===== src/rtl/instruction_fetch_if.sv =====
`default_nettype none
// ============================================================================
// Module   : instruction_fetch_if
// Purpose  : Instruction-memory read handshake between fetch unit and memory.
// Revision : 1.0 - initial release
// ============================================================================
interface instruction_fetch_if #(
    parameter int ADDR_W = 32
);
    logic              imem_req;
    logic [ADDR_W-1:0] imem_addr;
    logic [31:0]       imem_rdata;
    logic              imem_ready;

    modport master (
        output imem_req,
        output imem_addr,
        input  imem_rdata,
        input  imem_ready
    );

    modport slave (
        input  imem_req,
        input  imem_addr,
        output imem_rdata,
        output imem_ready
    );
endinterface
`default_nettype wire


===== src/rtl/instruction_fetch.sv =====
`default_nettype none
// ============================================================================
// Module   : instruction_fetch
// Purpose  : PC owner and instruction register for a single-cycle MIPS core.
// Revision : 1.0 - initial release
// ============================================================================
module instruction_fetch #(
    parameter int                ADDR_W   = 32,
    parameter logic [ADDR_W-1:0] RESET_PC = '0
) (
    input  logic                clk,
    input  logic                reset,
    instruction_fetch_if.master imem,
    output logic [31:0]         Instruction,
    output logic [5:0]          Opcode,
    output logic [ADDR_W-1:0]   PC,
    output logic [ADDR_W-1:0]   PCplus4,
    output logic                instr_valid,
    input  logic                retire,
    input  logic                Branch,
    input  logic                Zero,
    output logic [31:0]         retired_count
);

    localparam int c_EXT_W = ADDR_W - 18;

    typedef enum logic [1:0] {
        c_IDLE  = 2'd0,
        c_FETCH = 2'd1,
        c_EXEC  = 2'd2
    } state_t;

    state_t            r_state_q;
    state_t            w_state_d;
    logic [ADDR_W-1:0] r_pc_q;
    logic [ADDR_W-1:0] w_pc_d;
    logic [31:0]       r_instr_q;
    logic [31:0]       w_instr_d;
    logic [31:0]       r_count_q;
    logic [31:0]       w_count_d;
    logic              r_req_q;
    logic              w_req_d;
    logic              r_valid_q;
    logic              w_valid_d;

    logic [ADDR_W-1:0] w_pc_plus4;
    logic [ADDR_W-1:0] w_branch_off;
    logic [ADDR_W-1:0] w_branch_target;

    assign w_pc_plus4      = r_pc_q + ADDR_W'(4);
    // beq immediate is a signed word offset relative to the following instruction
    assign w_branch_off    = {{c_EXT_W{r_instr_q[15]}}, r_instr_q[15:0], 2'b00};
    assign w_branch_target = w_pc_plus4 + w_branch_off;

    always_comb begin
        w_state_d = r_state_q;
        w_pc_d    = r_pc_q;
        w_instr_d = r_instr_q;
        w_count_d = r_count_q;
        case (r_state_q)
            c_IDLE: begin
                w_state_d = c_FETCH;
            end
            c_FETCH: begin
                if (imem.imem_ready) begin
                    w_instr_d = imem.imem_rdata;
                    w_state_d = c_EXEC;
                end
            end
            c_EXEC: begin
                if (retire) begin
                    w_pc_d    = (Branch & Zero) ? w_branch_target : w_pc_plus4;
                    w_count_d = r_count_q + 32'd1;
                    w_state_d = c_FETCH;
                end
            end
            default: begin
                w_state_d = c_IDLE;
            end
        endcase
    end

    // Handshake outputs are registered from the next state so they align with it
    assign w_req_d   = (w_state_d == c_FETCH);
    assign w_valid_d = (w_state_d == c_EXEC);

    always_ff @(posedge clk or posedge reset) begin
        if (reset) begin
            r_state_q <= c_IDLE;
            r_pc_q    <= RESET_PC;
            r_instr_q <= 32'd0;
            r_count_q <= 32'd0;
            r_req_q   <= 1'b0;
            r_valid_q <= 1'b0;
        end else begin
            r_state_q <= w_state_d;
            r_pc_q    <= w_pc_d;
            r_instr_q <= w_instr_d;
            r_count_q <= w_count_d;
            r_req_q   <= w_req_d;
            r_valid_q <= w_valid_d;
        end
    end

    assign imem.imem_req  = r_req_q;
    assign imem.imem_addr = r_pc_q;
    assign Instruction    = r_instr_q;
    assign Opcode         = r_instr_q[31:26];
    assign PC             = r_pc_q;
    assign PCplus4        = w_pc_plus4;
    assign instr_valid    = r_valid_q;
    assign retired_count  = r_count_q;

endmodule
`default_nettype wire


===== src/flat_wrapper.sv =====
// flat-port wrapper written by rule: the top's interface ports become plain ports
module instruction_fetch_flat 
#(
    parameter int                ADDR_W   = 32,
    parameter logic [ADDR_W-1:0] RESET_PC = '0
)
  (clk, reset, Instruction, Opcode, PC, PCplus4, instr_valid, retire, Branch, Zero, retired_count, imem_imem_req, imem_imem_addr, imem_imem_rdata, imem_imem_ready);
  instruction_fetch_if #(.ADDR_W(ADDR_W)) imem_i ();
  input  logic clk;
  input  logic reset;
  output logic [31:0] Instruction;
  output logic [5:0] Opcode;
  output logic [ADDR_W-1:0] PC;
  output logic [ADDR_W-1:0] PCplus4;
  output logic instr_valid;
  input  logic retire;
  input  logic Branch;
  input  logic Zero;
  output logic [31:0] retired_count;
  output wire logic [$bits(imem_i.imem_req)-1:0] imem_imem_req;
  output wire logic [$bits(imem_i.imem_addr)-1:0] imem_imem_addr;
  input wire logic [$bits(imem_i.imem_rdata)-1:0] imem_imem_rdata;
  input wire logic [$bits(imem_i.imem_ready)-1:0] imem_imem_ready;
  assign imem_imem_req = imem_i.imem_req;
  assign imem_imem_addr = imem_i.imem_addr;
  assign imem_i.imem_rdata = imem_imem_rdata;
  assign imem_i.imem_ready = imem_imem_ready;
  instruction_fetch #(.ADDR_W(ADDR_W), .RESET_PC(RESET_PC)) u_core (.clk(clk), .reset(reset), .imem(imem_i), .Instruction(Instruction), .Opcode(Opcode), .PC(PC), .PCplus4(PCplus4), .instr_valid(instr_valid), .retire(retire), .Branch(Branch), .Zero(Zero), .retired_count(retired_count));
endmodule

===== config.mk =====
export PLATFORM = ihp-sg13g2
export DESIGN_NAME = instruction_fetch_flat
export DESIGN_NICKNAME = d
export VERILOG_FILES = /design/src/rtl/instruction_fetch_if.sv /design/src/rtl/instruction_fetch.sv /design/src/flat_wrapper.sv
export SDC_FILE = /design/constraint.sdc
export NUM_CORES = 1
export LEC_CHECK = 0
export ABC_AREA = 1
export BUFFER_PORTS_ARGS = -buffer_cell sg13g2_buf_4
export CAP_MARGIN = 0
export CORE_AREA = 25 25 217 220
export DETAILED_ROUTE_END_ITERATION = 10
export DIE_AREA = 0 0 242 245
export PLACE_DENSITY = 0.51
export SLEW_MARGIN = 20
export SYNTH_ARGS = -nofsm -noshare
export SYNTH_HDL_FRONTEND = slang
export SYNTH_SLANG_ARGS = --single-unit

===== constraint.sdc =====
create_clock -name clk -period 3.83 [get_ports clk]
set_clock_uncertainty 0.15 [all_clocks]
set_input_delay 0.1915 -clock clk [delete_from_list [all_inputs] [get_ports clk]]
set_output_delay 0.1915 -clock clk [all_outputs]
set_load 0.02 [all_outputs]

### After elaboration in Yosys (flattened, before gate mapping)

Cells that the tools add are included.

| cells by class | value |
|---|---|
| $add $sub $neg | 3 |
| eq/ne operators | 4 |
| muxes and demuxes | 4 |
| bitwise logic cells | 1 |
| reduce and logical (&&, ||, !) cells | 3 |

Operator list:

| operator | number |
|---|---|
| $add A32 B1 Y32 const B | 1 |
| $add A32 B3 Y32 const B | 1 |
| $add A32 B32 Y32 | 1 |
| $mux W32 | 1 |
| $pmux W2 S3 | 1 |
| $eq A2 B1 Y1 const B | 2 |
| $eq A2 B2 Y1 const B | 2 |
| $mux W2 | 2 |
| $reduce_and A2 Y1 | 2 |
| $logic_not A2 Y1 | 1 |
| $and A1 B1 Y1 | 1 |

| word-level totals | value |
|---|---|
| register bits after elaboration | 100 |
| bits of input ports | 38 |
| logic and storage cells | 21 |

### Depth between registers and ports, before layout

Gate-level depths: netlist of run 1.

| depth | value |
|---|---|
| depth in word-level cells | 3 |
| gate-level depth with buffers | 33 |
| gate-level depth less buffers | 32 |

### Worst setup path before layout of run 1

Ideal clock, no wire load.

| timing path | value |
|---|---|
| path type | register -> register |
| start | reg u_core.r_pc_q[2], in the netlist u_core.PC[2] |
| end | reg u_core.r_pc_q[31], in the netlist u_core.PC[31] |
| data arrival time | 2,775 ps |
| data required time | 3,563 ps |
| slack | 788 ps |
| cell stages (with the launch flop) | 24 |
| buffers on the path | 1 |
| period minus slack after synthesis | 3,042 ps |
| path through | dfrbpq_1 -> buf_16 -> nand2_2 -> nor3_1 -> nand4_1 -> nor3_2 -> nand4_1 -> nor3_2 -> nand3_1 -> nor3_2 -> nand3_1 -> nor3_2 -> nand3_1 -> nor2_1 -> xnor2_1 -> xnor2_1 -> nand3_1 -> nand2_2 -> nand3_1 -> nand2_2 -> nand2_1 -> nand2_1 -> nand3_1 -> nand2_1 |

| on the way | value |
|---|---|
| longest elaborated chain between the ends | 3 |

Ends and longest elaborated chain:

| item | RTL line | text |
|---|---|---|
| start, declared | instruction_fetch.sv:35 | `logic [ADDR_W-1:0] r_pc_q;` |
| start signal, assigned | instruction_fetch.sv:97 | `r_pc_q <= w_pc_d;` |
| $add A32 B3 Y32 | instruction_fetch.sv:50 | `assign w_pc_plus4 = r_pc_q + ADDR_W'(4);` |
| net PCplus4[28] | flat_wrapper.sv:14 | `output logic [ADDR_W-1:0] PCplus4;` |
| $add A32 B32 Y32 | instruction_fetch.sv:53 | `assign w_branch_target = w_pc_plus4 + w_branch_off;` |
| $mux W32 | instruction_fetch.sv:72 | `w_pc_d = (Branch & Zero) ? w_branch_target : w_pc_plus4;` |

The timed path passes the listed nets, and every way through them passes these cells.
A chain may end at the register's enable or synchronous reset.

### Worst setup path in the final report of run 1

| timing path | value |
|---|---|
| start | reg u_core.r_pc_q[5], in the netlist u_core.PC[5] |
| end | out PCplus4[30] |

| on the way | value |
|---|---|
| longest elaborated chain between the ends | 1 |

Ends and longest elaborated chain:

| item | RTL line |
|---|---|
| $add A32 B3 Y32 | instruction_fetch.sv:50 |
| end, declared | flat_wrapper.sv:14 |

No other way between the ends.

==> results of run 1 <==
## state kept, by name, indices dropped and copies added (netlist names)
name	cells
u_core.Instruction	32
u_core.PC	30
u_core.r_state_q	2
u_core.retired_count	32
## layout make-up
class                      instances  area (um2)  share of cell area
clock buffer                      17         749              0.0504
inverter                         104         568              0.0382
multi-input combinational        518        4940               0.333
sequential                        96        4700               0.317
tie                                6        43.5             0.00293
timing repair buffer             289        3850               0.259
## power groups by stage
stage / Combinational [mW] / Sequential (mW) / Clock (mW)
after CTS: 3.03 / 2.06 / 0.967
after global routing: 3.29 / 2.10 / 1.02
after detailed placement: 3.00 / 2.07 / 0
final: 2.98 / 2.05 / 0.939
after global placement: 3.00 / 2.06 / 0
after floorplan: 1.72 / 2.19 / 0
## stage by stage
| stage | worst slack (ns) | hold slack [ns] |
|---|---|---|
| final | 0.514 | 0.112 |
| after floorplan | 0.788 | 0.123 |
| after CTS | 0.238 | 0.114 |
| after detailed placement | 0.420 | 0.132 |
| after global routing | 0.0259 | 0.0294 |
| after global placement | 0.500 | 0.125 |
## metal layers
layer | up-vias | part of all wire
Metal1 | 2999 | -
Metal2 | 2437 | 0.51
Metal3 | 16 | 0.48
Metal4 | 0 | 0.0080
Metal5 | - | 0
## worst max-delay path: stages, from the launching register on
cell	delay (ns)
dfrbpq_1	0.22
inv_1	0.09
nor3_1	0.13
nand4_1	0.20
nor3_2	0.14
nand4_1	0.18
nor3_2	0.16
nand3_1	0.16
nor3_2	0.12
nand3_1	0.20
nor3_2	0.15
nand3_1	0.18
nor2_1	0.13
inv_1	0.07
nor3_2	0.13
xor2_1	0.24
buf_4	0.17
## cells by family after synthesis
| logic type | after synthesis | synth area share |
|---|---|---|
| flip-flops | 96 | 0.432 |
| AO/OA/AOI/OAI | 122 | 0.103 |
| other | 1 | 0.000667 |
| buffers and inverters | 171 | 0.112 |
| multiplexers | 16 | 0.0267 |
| XOR/XNOR | 64 | 0.0854 |
| AND/OR/NAND/NOR | 316 | 0.240 |
## synthesized netlist by cell type
| master | instances |
|---|---|
| nand3_1 | 38 |
| a22oi_1 | 2 |
| tielo | 1 |
| nor2_1 | 89 |
| nor3_1 | 8 |
| nand3b_1 | 2 |
| xor2_1 | 18 |
| a21oi_1 | 58 |
| xnor2_1 | 46 |
| dfrbpq_1 | 96 |
| nor3_2 | 8 |
| nand2_2 | 8 |
| o21ai_1 | 61 |
| inv_2 | 1 |
| nor2b_1 | 15 |
| and3_1 | 2 |
| buf_1 | 58 |
| and2_1 | 6 |
| nor2_2 | 3 |
| nor4_1 | 2 |
| nand2_1 | 115 |
| inv_1 | 103 |
| a21oi_2 | 1 |
| buf_16 | 1 |
| nand4_1 | 8 |
| buf_8 | 8 |
| mux2_1 | 16 |
| nand2b_1 | 12 |
## timing repair
item / CTS / global route
gates resized for setup: 0 / 1
hold endpoints to repair: 34 / 0
setup buffers: 0 / 11
endpoints found under the setup margin: 0 / 5
hold buffers: 34 / 0
## cells in the final DEF (no fill, tap or decap), drive strengths merged, types with 15 or more instances in the layout
master and n:
inv 104, a21oi 59, nor2b 15, o21ai 61, nor2 92, buf 272
nand2 123, nor3 16, dfrbpq 96, nand3 38, xnor2 46, mux2 16
dlygate4sd3 34, xor2 18
## path summary, 6_finish.rpt
kind                            slack [ns]                      from  cells past startpoint                  endpoint
worst min-delay path                  0.11                    Branch                      4              u_core.PC[2]
worst min register to register        0.13  u_core.retired_count[31]                      1  u_core.retired_count[31]
worst max-delay path                  0.51              u_core.PC[5]                     16               PCplus4[30]
min in group asynchronous             0.18                     reset                      3    u_core.Instruction[24]
worst max register to register        0.53              u_core.PC[5]                     23             u_core.PC[31]
max in group asynchronous             2.48                     reset                      6             u_core.PC[22]
==> metrics.md, run 1 <==
| Metric | Value |
|---|---|
| Status | `finished with violations` |
| Failing checks | `max-fanout violations` |
| Clock Pin Slew Worst Setup and Hold Paths | `0.03 ns` |
| WL/cell | `26.9 um` |
| Core area | `36900 um2` |
| Crit path arrival time | `2.97 ns` |
| Critical path class | `flop to output port` |
| Sequential power share | `0.344` |
| PD cells | `402 nW/um2` |
| Unique masters post-synth | `28` |
| DR iter-0 viols | `205` |
| Setup_tns | `0 ns` |
| DRC viols | `0` |
| Antenna violations before repair | `0` |
| Seq cells post-synth | `96` |
| Finished Layout Cells | `1030` |
| Final ANT Viol Nets | `0` |
| P&R area growth vs syn | `36.6%` |
| Worst Hold Class | `input pin to flop` |
| H-tree levels | `4` |
| Switching Share | `0.366` |
| Maximum vdd ir drop | `7.95 mV` |
| Placed Cells | `968` |
| Die Ht | `245 um` |
| Global route overflow | `0` |
| Global-route wire length before repair | `41300 um` |
| Final Hold Fails | `0` |
| Cell area after synthesis | `10900 um2` |
| Metal2 usage | `0.143` |
| Post-layout util | `0.402` |
| Top cell type's share of synthesized area | `0.432` |
| Tmin final | `3.32 ns` |
| Die X | `242 um` |
| Seq/Total Area, Yosys | `0.432` |
| Num CTS Buffers | `17` |
| Routed WL | `27700 um` |
| Metal3 wire length | `13400 um` |
| Worst-margin pin slew | `0.383 ns` |
| Placed cell areas | `13500 um2` |
| Slew HR | `0.847` |
| CP Data Required Time | `3.49 ns` |
| Max Root-Sink Buffers | `2` |
| Dpl hpwl | `23000 um` |
| Share of cells above drive strength 1 | `0.232` |
| I/O Pins | `206` |
| Cell internal pwr | `3.78 mW` |
| TritonCTS clock tree | `built` |
| Tap Cells | `0` |
| Synthesized instance count | `786` |
| Crit-path max FO | `4` |
| Synth warnings | `1` |
| Period utilization | `0.866` |
| Power consumption | `5.97 mW` |
| Syn Area/Cell | `13.8 um2` |
| I/O Buffers | `199` |
| Grt peak-use layer | `Metal2` |
| Combinational Power Share | `0.499` |
| Pleak | `1480 nW` |
| Starting Density | `0.295` |
| Clk pwr share | `0.157` |
| Via density | `5.29` |
| Clk Latency, worst-skew pair | `0.32 ns` |
| Area leader, netlist | `dfrbpq_1` |
| WL Metal4 | `222 um` |
| DR vias | `5452` |
| Max_cap viols | `0` |
| Fillers | `2360` |
| Setup-failing EPs final | `0` |
| Max Clk Rate | `0.302 GHz` |
| DRT Metal2 WL | `14100 um` |
| DR pass1 iterations | `4` |
| Placer Congestion | `0.553` |
| Metal4 Resource Use GR | `0` |
| Max Transition Viols Final | `0` |
| Largest net degree at the start of global routing | `17` |
| Synth top area cells | `dfrbpq_1, nand2_1, xnor2_1` |
| Gr usage total | `0.0620` |
| Switching pwr | `2.19 mW` |
| Die area | `59300 um2` |
| CTS Sinks | `96` |
| RSZ-0062 raised after global routing | `false` |
| Metal3 Usage GRT | `0.108` |
| Vias in the first global route | `5805` |
| CP startpoint kind | `flop` |
| Max-fanout violation count | `1` |
| Clock root buffer master | `buf_8` |
| # diodes | `0` |
| Critical Path End Type | `output port` |
| Final instance area | `14900 um2` |
| Final net count | `1070` |
| Num rows | `51` |
No activity file was read; power rests on OpenSTA's default activity.
==> run 2: changes to the inputs <==
CORE_AREA = 25 25 197 242   (was 25 25 217 220)
DIE_AREA = 0 0 222 267   (was 0 0 242 245)
==> run 2 against run 1 <==
- the flow still finishes with violations (max-fanout violations)
- register-to-register slack got worse by 0.04 ns
- non-clock buffer count decreased by 9
- first-iteration DRC count is 37% higher
- global-route usage is 0.094 points higher
- cell count decreased by 0.87%
- critical path type unchanged
- critical endpoint unchanged
==> metrics.md, run 2 (synthesized netlist as in run 1, its figures left out) <==
| Metric | Value |
|---|---|
| Status | `finished with violations` |
| Failing checks | `max-fanout violations` |
| Setup_tns | `0 ns (unchanged)` |
| DR pass1 iterations | `4 (unchanged)` |
| H-tree levels | `4 (unchanged)` |
| Crit path arrival time | `3.05 ns (+0.08 ns)` |
| Maximum vdd ir drop | `6.79 mV (-15%)` |
| Die X | `222 um (-8.3%)` |
| Pleak | `1490 nW (+0.16%)` |
| Starting Density | `0.295 (unchanged)` |
| Share of cells above drive strength 1 | `0.235 (+0.00302)` |
| Final Hold Fails | `0 (unchanged)` |
| Crit path max-delay family | `simple AND/OR/NAND/NOR gates` |
| Core area | `36900 um2 (unchanged)` |
| P&R area growth vs syn | `36.1%` |
| RSZ-0062 raised after global routing | `false` |
| Global route overflow | `0 (unchanged)` |
| Die area | `59300 um2 (about the same)` |
| Final net count | `1061 (-0.84%)` |
| Finished Layout Cells | `1021 (-0.87%)` |
| Crit-path max FO | `6 (+2)` |
| Setup-failing EPs final | `0 (unchanged)` |
| DR iter-0 viols | `280 (+37%)` |
| Crit path top cell by count | `nor3_2` |
| Via density | `5.31 (+0.23%)` |
| Tmin final | `3.39 ns (+0.0740 ns)` |
| Most common cell after layout, fill and taps aside | `buf_4` |
| Max Transition Viols Final | `0 (unchanged)` |
| Worst-margin pin slew | `0.421 ns (+0.0374 ns)` |
| Leading cell types in the layout, fill and taps excluded | `buf_4, nand2_1, inv_1` |
| Placed Cells | `967 (-0.10%)` |
| Max Clk Rate | `0.295 GHz (-2.2%)` |
| Placed cell areas | `13500 um2 (about the same)` |
| I/O Buffers | `199 (unchanged)` |
| Antenna violations before repair | `0 (unchanged)` |
| Die Ht | `267 um (+9.0%)` |
| Gr usage total | `0.0629 (+0.000941)` |
| Final instance area | `14800 um2 (-0.39%)` |
| Largest net degree at the start of global routing | `17 (unchanged)` |
| WL/cell | `27.3 um (+1.7%)` |
| Max_cap viols | `0 (unchanged)` |
| Dpl hpwl | `23100 um (+0.55%)` |
| CP Data Required Time | `3.49 ns (about the same)` |
| Post-layout util | `0.401 (-0.00157)` |
| R2r setup slk | `0.49 ns (-0.04 ns)` |
| Routed WL | `27900 um (+0.83%)` |
| Final ANT Viol Nets | `0 (unchanged)` |
| CP cell instances | `nand2_2 > nor3_1 > nand4_1 > nor3_2 > nand4_1 > nor3_2 > nand3_1 > nor3_2 > nand3_1 > buf_4 > nor3_2 > nand3_1 > nor2_1 > inv_1 > nor3_2 > xor2_1 > buf_4` |
| Placer Congestion | `0.548 (-0.92%)` |
| Num CTS Buffers | `17 (unchanged)` |
| Vias in the first global route | `5599 (-3.5%)` |
| Global-route wire length before repair | `41100 um (-0.40%)` |
| CP startpoint kind | `flop` |
| Worst path bufs/invs | `3 (unchanged)` |
| I/O Pins | `206 (unchanged)` |
| CP max-delay cell | `dfrbpq_1` |
| Num rows | `57 (+12%)` |
| Clock root buffer master | `buf_8` |
| DR vias | `5417 (-0.64%)` |
| # diodes | `0 (unchanged)` |
| DRC viols | `0 (unchanged)` |
| Worst Hold Class | `input pin to async pin` |
| Slew HR | `0.832 (-0.0149)` |
| Max-fanout violation count | `1 (unchanged)` |
| Clk Latency, worst-skew pair | `0.30 ns (-0.02 ns)` |
| CTS Sinks | `96 (unchanged)` |
| Tap Cells | `0 (unchanged)` |
| PD cells | `402 nW/um2 (about the same)` |
| Critical Path End Type | `output port` |
| TritonCTS clock tree | `built` |
| Clock Pin Slew Worst Setup and Hold Paths | `0.03 ns (about the same)` |
| Max Root-Sink Buffers | `2 (unchanged)` |
| Max incr delay on CP | `0.27 ns (+0.03 ns)` |
| Period utilization | `0.885 (+0.0193)` |
| Critical path class | `flop to output port` |
run 2: power by group:
part	internal, mW	switching [mW]
clock	0.625	0.315
sequential	1.83	0.221
combinational	1.32	1.64
run 2: cell type report:
class | instances | area, um2
Clock buffer | 17 | 749
Fill cell | 2351 | 22100
Inverter | 104 | 568
Multi-Input combinational cell | 518 | 4940
Sequential cell | 96 | 4700
Tie cell | 6 | 43.5
Timing Repair Buffer | 280 | 3790
run 2: final timing paths:
check                                    startpoint                  endpoint  cells past startpoint
max in group asynchronous                     reset  u_core.retired_count[10]                      5
hold reg to reg            u_core.retired_count[31]  u_core.retired_count[31]                      1
setup / recovery                       u_core.PC[3]               PCplus4[30]                     17
setup reg to reg                       u_core.PC[3]             u_core.PC[30]                     26
hold / removal                                reset  u_core.retired_count[31]                      2
min in group clk           u_core.retired_count[31]  u_core.retired_count[31]                      1
run 2: per-stage QoR:
step / setup slack, ns / hold WS, ns / total power [mW]
floorplan: 0.788 / 0.123 / 3.90
finish: 0.440 / 0.0828 / 5.96
global placement: 0.490 / 0.126 / 5.08
CTS: 0.267 / 0.0810 / 6.06
global route: 0.0329 / 0.0836 / 6.38
detailed placement: 0.351 / 0.134 / 5.07
run 2: timing repair:
action,CTS,global route
endpoints found under the hold margin,34,0
setup endpoints to repair,0,6
setup buffers,0,3
gates resized for setup,0,1
hold buffers,34,0
run 2: routing by layer:
metal   wire (um)  up-vias  global-route usage
Metal5          0        -                   0
Metal4        549        0                   0
Metal3      12500       57               0.100
Metal2      14900     2372               0.157
Metal1          -     2988                   -
run 2: worst reg2reg max path, stage delays in order, from the launching register on:
cell	delay, ns
dfrbpq_1	0.27
nand3_1	0.22
nor3_2	0.14
nand4_1	0.21
nor3_2	0.18
nand4_1	0.26
nor3_2	0.20
nand4_1	0.15
buf_2	0.12
nand2_2	0.06
xnor2_1	0.14
nand3_1	0.15
nor2_2	0.07
nand3_1	0.11
nand2_1	0.08
nand2_1	0.05
nand2_1	0.06
nand2_1	0.06
nand2_2	0.04
nand3b_1	0.10
nand2_2	0.06
nand3_1	0.09
nand2_1	0.05
nand2b_1	0.06
nand3_1	0.04
nand2b_1	0.06
nand2_1	0.04
==> run 3: changes to the inputs <==
CAP_MARGIN = 20   (was 0)
CTS_BUF_LIST = sg13g2_buf_16   (was not set)
==> run 3 against run 2 <==
- the run still ends with max-fanout violations unresolved
- global-route usage barely moved
- worst hold slack got worse by 0.014 ns
- wire length shrank 0.17%
- non-clock buffer count is 1 lower
- sequential share of layout area is essentially flat
- die area is the same
- first-iteration DRC count fell by 11%
- register-to-register slack worse by 0.04 ns
- fmax is 0.17% higher
- critical path depth rose by 9
- clock-buffer cell count unchanged
- clock power grew 2%
- critical path type is now flop to flop
- largest power group unchanged
- highest routed layer unchanged
==> metrics.md, run 3 (synthesized netlist as in run 1, its figures left out) <==
| Metric | Value |
|---|---|
| Crit path arrival time | `3.33 ns (+0.28 ns)` |
| Placed cell areas | `13500 um2 (unchanged)` |
| CP startpoint kind | `flop` |
| Pleak | `1480 nW (about the same)` |
| WL/cell | `27.3 um (about the same)` |
| Multi-input gate area | `4940 um2 (unchanged)` |
| DR pass1 iterations | `4 (unchanged)` |
| Setup_tns | `0 ns (unchanged)` |
| Final net count | `1060 (-0.094%)` |
| Power consumption | `5.97 mW (+0.23%)` |
| PD cells | `403 nW/um2 (+0.20%)` |
| Cell internal pwr | `3.79 mW (+0.39%)` |
| DR vias | `5407 (-0.18%)` |
| Leading cell types in the layout, fill and taps excluded | `buf_4, nand2_1, inv_1` |
| DR iter-0 viols | `248 (-11%)` |
| Placer Congestion | `0.548 (unchanged)` |
| Final instance area | `14800 um2 (about the same)` |
| Max_cap viols | `0 (unchanged)` |
| Vias in the first global route | `5592 (-0.13%)` |
| Final ANT Viol Nets | `0 (unchanged)` |
| Max Root-Sink Buffers | `2 (unchanged)` |
| Starting Density | `0.295 (unchanged)` |
| Max Transition Viols Final | `0 (unchanged)` |
| Tap Cells | `0 (unchanged)` |
| Clock Pin Slew Worst Setup and Hold Paths | `0.03 ns (about the same)` |
| Core area | `36900 um2 (unchanged)` |
| Global-route wire length before repair | `41100 um (unchanged)` |
| Die area | `59300 um2 (unchanged)` |
| WL Metal4 | `542 um (-1.3%)` |
| DRC viols | `0 (unchanged)` |
| Via density | `5.30 (about the same)` |
| Combinational Power Share | `0.496 (-0.002)` |
| CTS Sinks | `96 (unchanged)` |
| Switching pwr | `2.18 mW (about the same)` |
| RSZ-0062 raised after global routing | `false` |
| Crit-path max FO | `8 (+2)` |
| Largest net degree at the start of global routing | `17 (unchanged)` |
| DRT Metal2 WL | `14800 um (-0.29%)` |
| Global route overflow | `0 (unchanged)` |
| Antenna violations before repair | `0 (unchanged)` |
| Metal3 wire length | `12500 um (about the same)` |
| Tmin final | `3.38 ns (-0.00568 ns)` |
| Most common cell after layout, fill and taps aside | `buf_4` |
| Switching Share | `0.365 (-0.00104)` |
| Dpl hpwl | `23100 um (unchanged)` |
| Num rows | `57 (unchanged)` |
| Failing checks | `max-fanout violations` |
| Sequential power share | `0.343 (about the same)` |
| Final Hold Fails | `0 (unchanged)` |
| Gr usage total | `0.0630 (+0.0000816)` |
| Worst Hold Class | `input pin to flop` |
| Period utilization | `0.884 (-0.00148)` |
| Setup-failing EPs final | `0 (unchanged)` |
| CP Data Required Time | `3.78 ns (+0.29 ns)` |
| Fillers | `2353 (+0.085%)` |
| Maximum vdd ir drop | `6.79 mV (about the same)` |
| Routed WL | `27800 um (-0.17%)` |
| Die Ht | `267 um (unchanged)` |
| Clock root buffer master | `buf_16` |
| # diodes | `0 (unchanged)` |
| H-tree levels | `4 (unchanged)` |
| Share of cells above drive strength 1 | `0.234 (-0.000750)` |
| Critical Path End Type | `flop` |
| Status | `finished with violations` |
| Max-fanout violation count | `1 (unchanged)` |
| Clk pwr share | `0.160 (+0.002)` |
| Max Clk Rate | `0.295 GHz (+0.17%)` |
| Storage cell area | `4700 um2 (about the same)` |
| I/O Buffers | `199 (unchanged)` |
| Worst-margin pin slew | `0.421 ns (unchanged)` |
| Critical path class | `flop to flop` |
| P&R area growth vs syn | `36.1% (about the same)` |
| I/O Pins | `206 (unchanged)` |
| Clk Latency, worst-skew pair | `0.22 ns (-0.08 ns)` |
| TritonCTS clock tree | `built` |
| Slew HR | `0.832 (unchanged)` |
| WHS | `0.0684 ns (-0.0144 ns)` |
| Die X | `222 um (unchanged)` |
| Num CTS Buffers | `17 (unchanged)` |
==> run 3: cell types whose count changed in the layout (fill, tap and decap cells not counted) <==
cell / previous run / this run
buf_16: 16 / 17
dfrbpq_2: 1 / 0
dlygate4sd3_1: 34 / 33
buf_8: 1 / 0
dfrbpq_1: 95 / 96
==> run 3: area by class of cell <==
class / count / share of cell area
inverter: 104 / 0.0384
tie: 6 / 0.00294
sequential: 96 / 0.318
timing repair buffer: 279 / 0.255
multi-input combinational: 518 / 0.334
clock buffer: 17 / 0.0521
==> run 3: what timing repair did <==
action	CTS	global route
setup endpoints to repair	0	5
hold endpoints to repair	33	0
hold buffers	33	0
setup buffers	0	3
gates resized for setup	0	0
==> run 3: routing by layer <==
| metal | track usage | vias to the layer above | part of all wire |
|---|---|---|---|
| Metal2 | 0.156 | 2355 | 0.53 |
| Metal3 | 0.101 | 62 | 0.45 |
| Metal4 | 0 | 0 | 0.019 |
| Metal1 | - | 2990 | - |
| Metal5 | 0 | - | 0 |
==> run 3: power groups by stage <==
stage / sequential [mW] / clock, mW / combinational [mW]
2_1_floorplan: 2.19 / 0 / 1.72
3_3_place_gp: 2.07 / 0 / 3.01
3_5_place_dp: 2.07 / 0 / 3.00
4_1_cts: 2.06 / 0.985 / 3.03
5_1_grt: 2.10 / 1.02 / 3.27
6_report: 2.05 / 0.956 / 2.96
==> run 3: final timing paths <==
| kind | slack, ns | depth (start not counted) | start | endpoint |
|---|---|---|---|---|
| worst max-delay path | 0.45 | 26 | u_core.PC[2] | u_core.PC[30] |
| worst min-delay path | 0.07 | 4 | imem_imem_ready | u_core.r_state_q[0] |
| worst max register to register | 0.45 | 26 | u_core.PC[2] | u_core.PC[30] |
| worst min register to register | 0.13 | 1 | u_core.retired_count[31] | u_core.retired_count[31] |
| max in group asynchronous | 2.57 | 5 | reset | u_core.retired_count[10] |
| min in group asynchronous | 0.16 | 2 | reset | u_core.retired_count[31] |
==> run 3: through the flow <==
stage / worst slack (ns) / instances / util
floorplan: 0.788 / 791 / -
global placement: 0.490 / 967 / 0.365
detailed placement: 0.351 / 967 / 0.365
CTS: 0.346 / 1017 / 0.400
global route: 0.0397 / 1020 / 0.401
finish: 0.446 / 1020 / 0.401
==> run 3: worst max-delay path, cell delays in order, from the launching register on <==
cell and delay (ns):
dfrbpq_1 0.30, nand3_1 0.23, nor3_2 0.14, nand4_1 0.21, nor3_2 0.18, nand4_1 0.26
nor3_2 0.20, nand4_1 0.15, buf_2 0.12, nand2_2 0.06, xnor2_1 0.14, nand3_1 0.15
nor2_2 0.07, nand3_1 0.11, nand2_1 0.08, nand2_1 0.05, nand2_1 0.06, nand2_1 0.06
nand2_2 0.04, nand3b_1 0.10, nand2_2 0.06, nand3_1 0.10, nand2_1 0.05, nand2b_1 0.06
nand3_1 0.04, nand2b_1 0.07, nand2_1 0.04
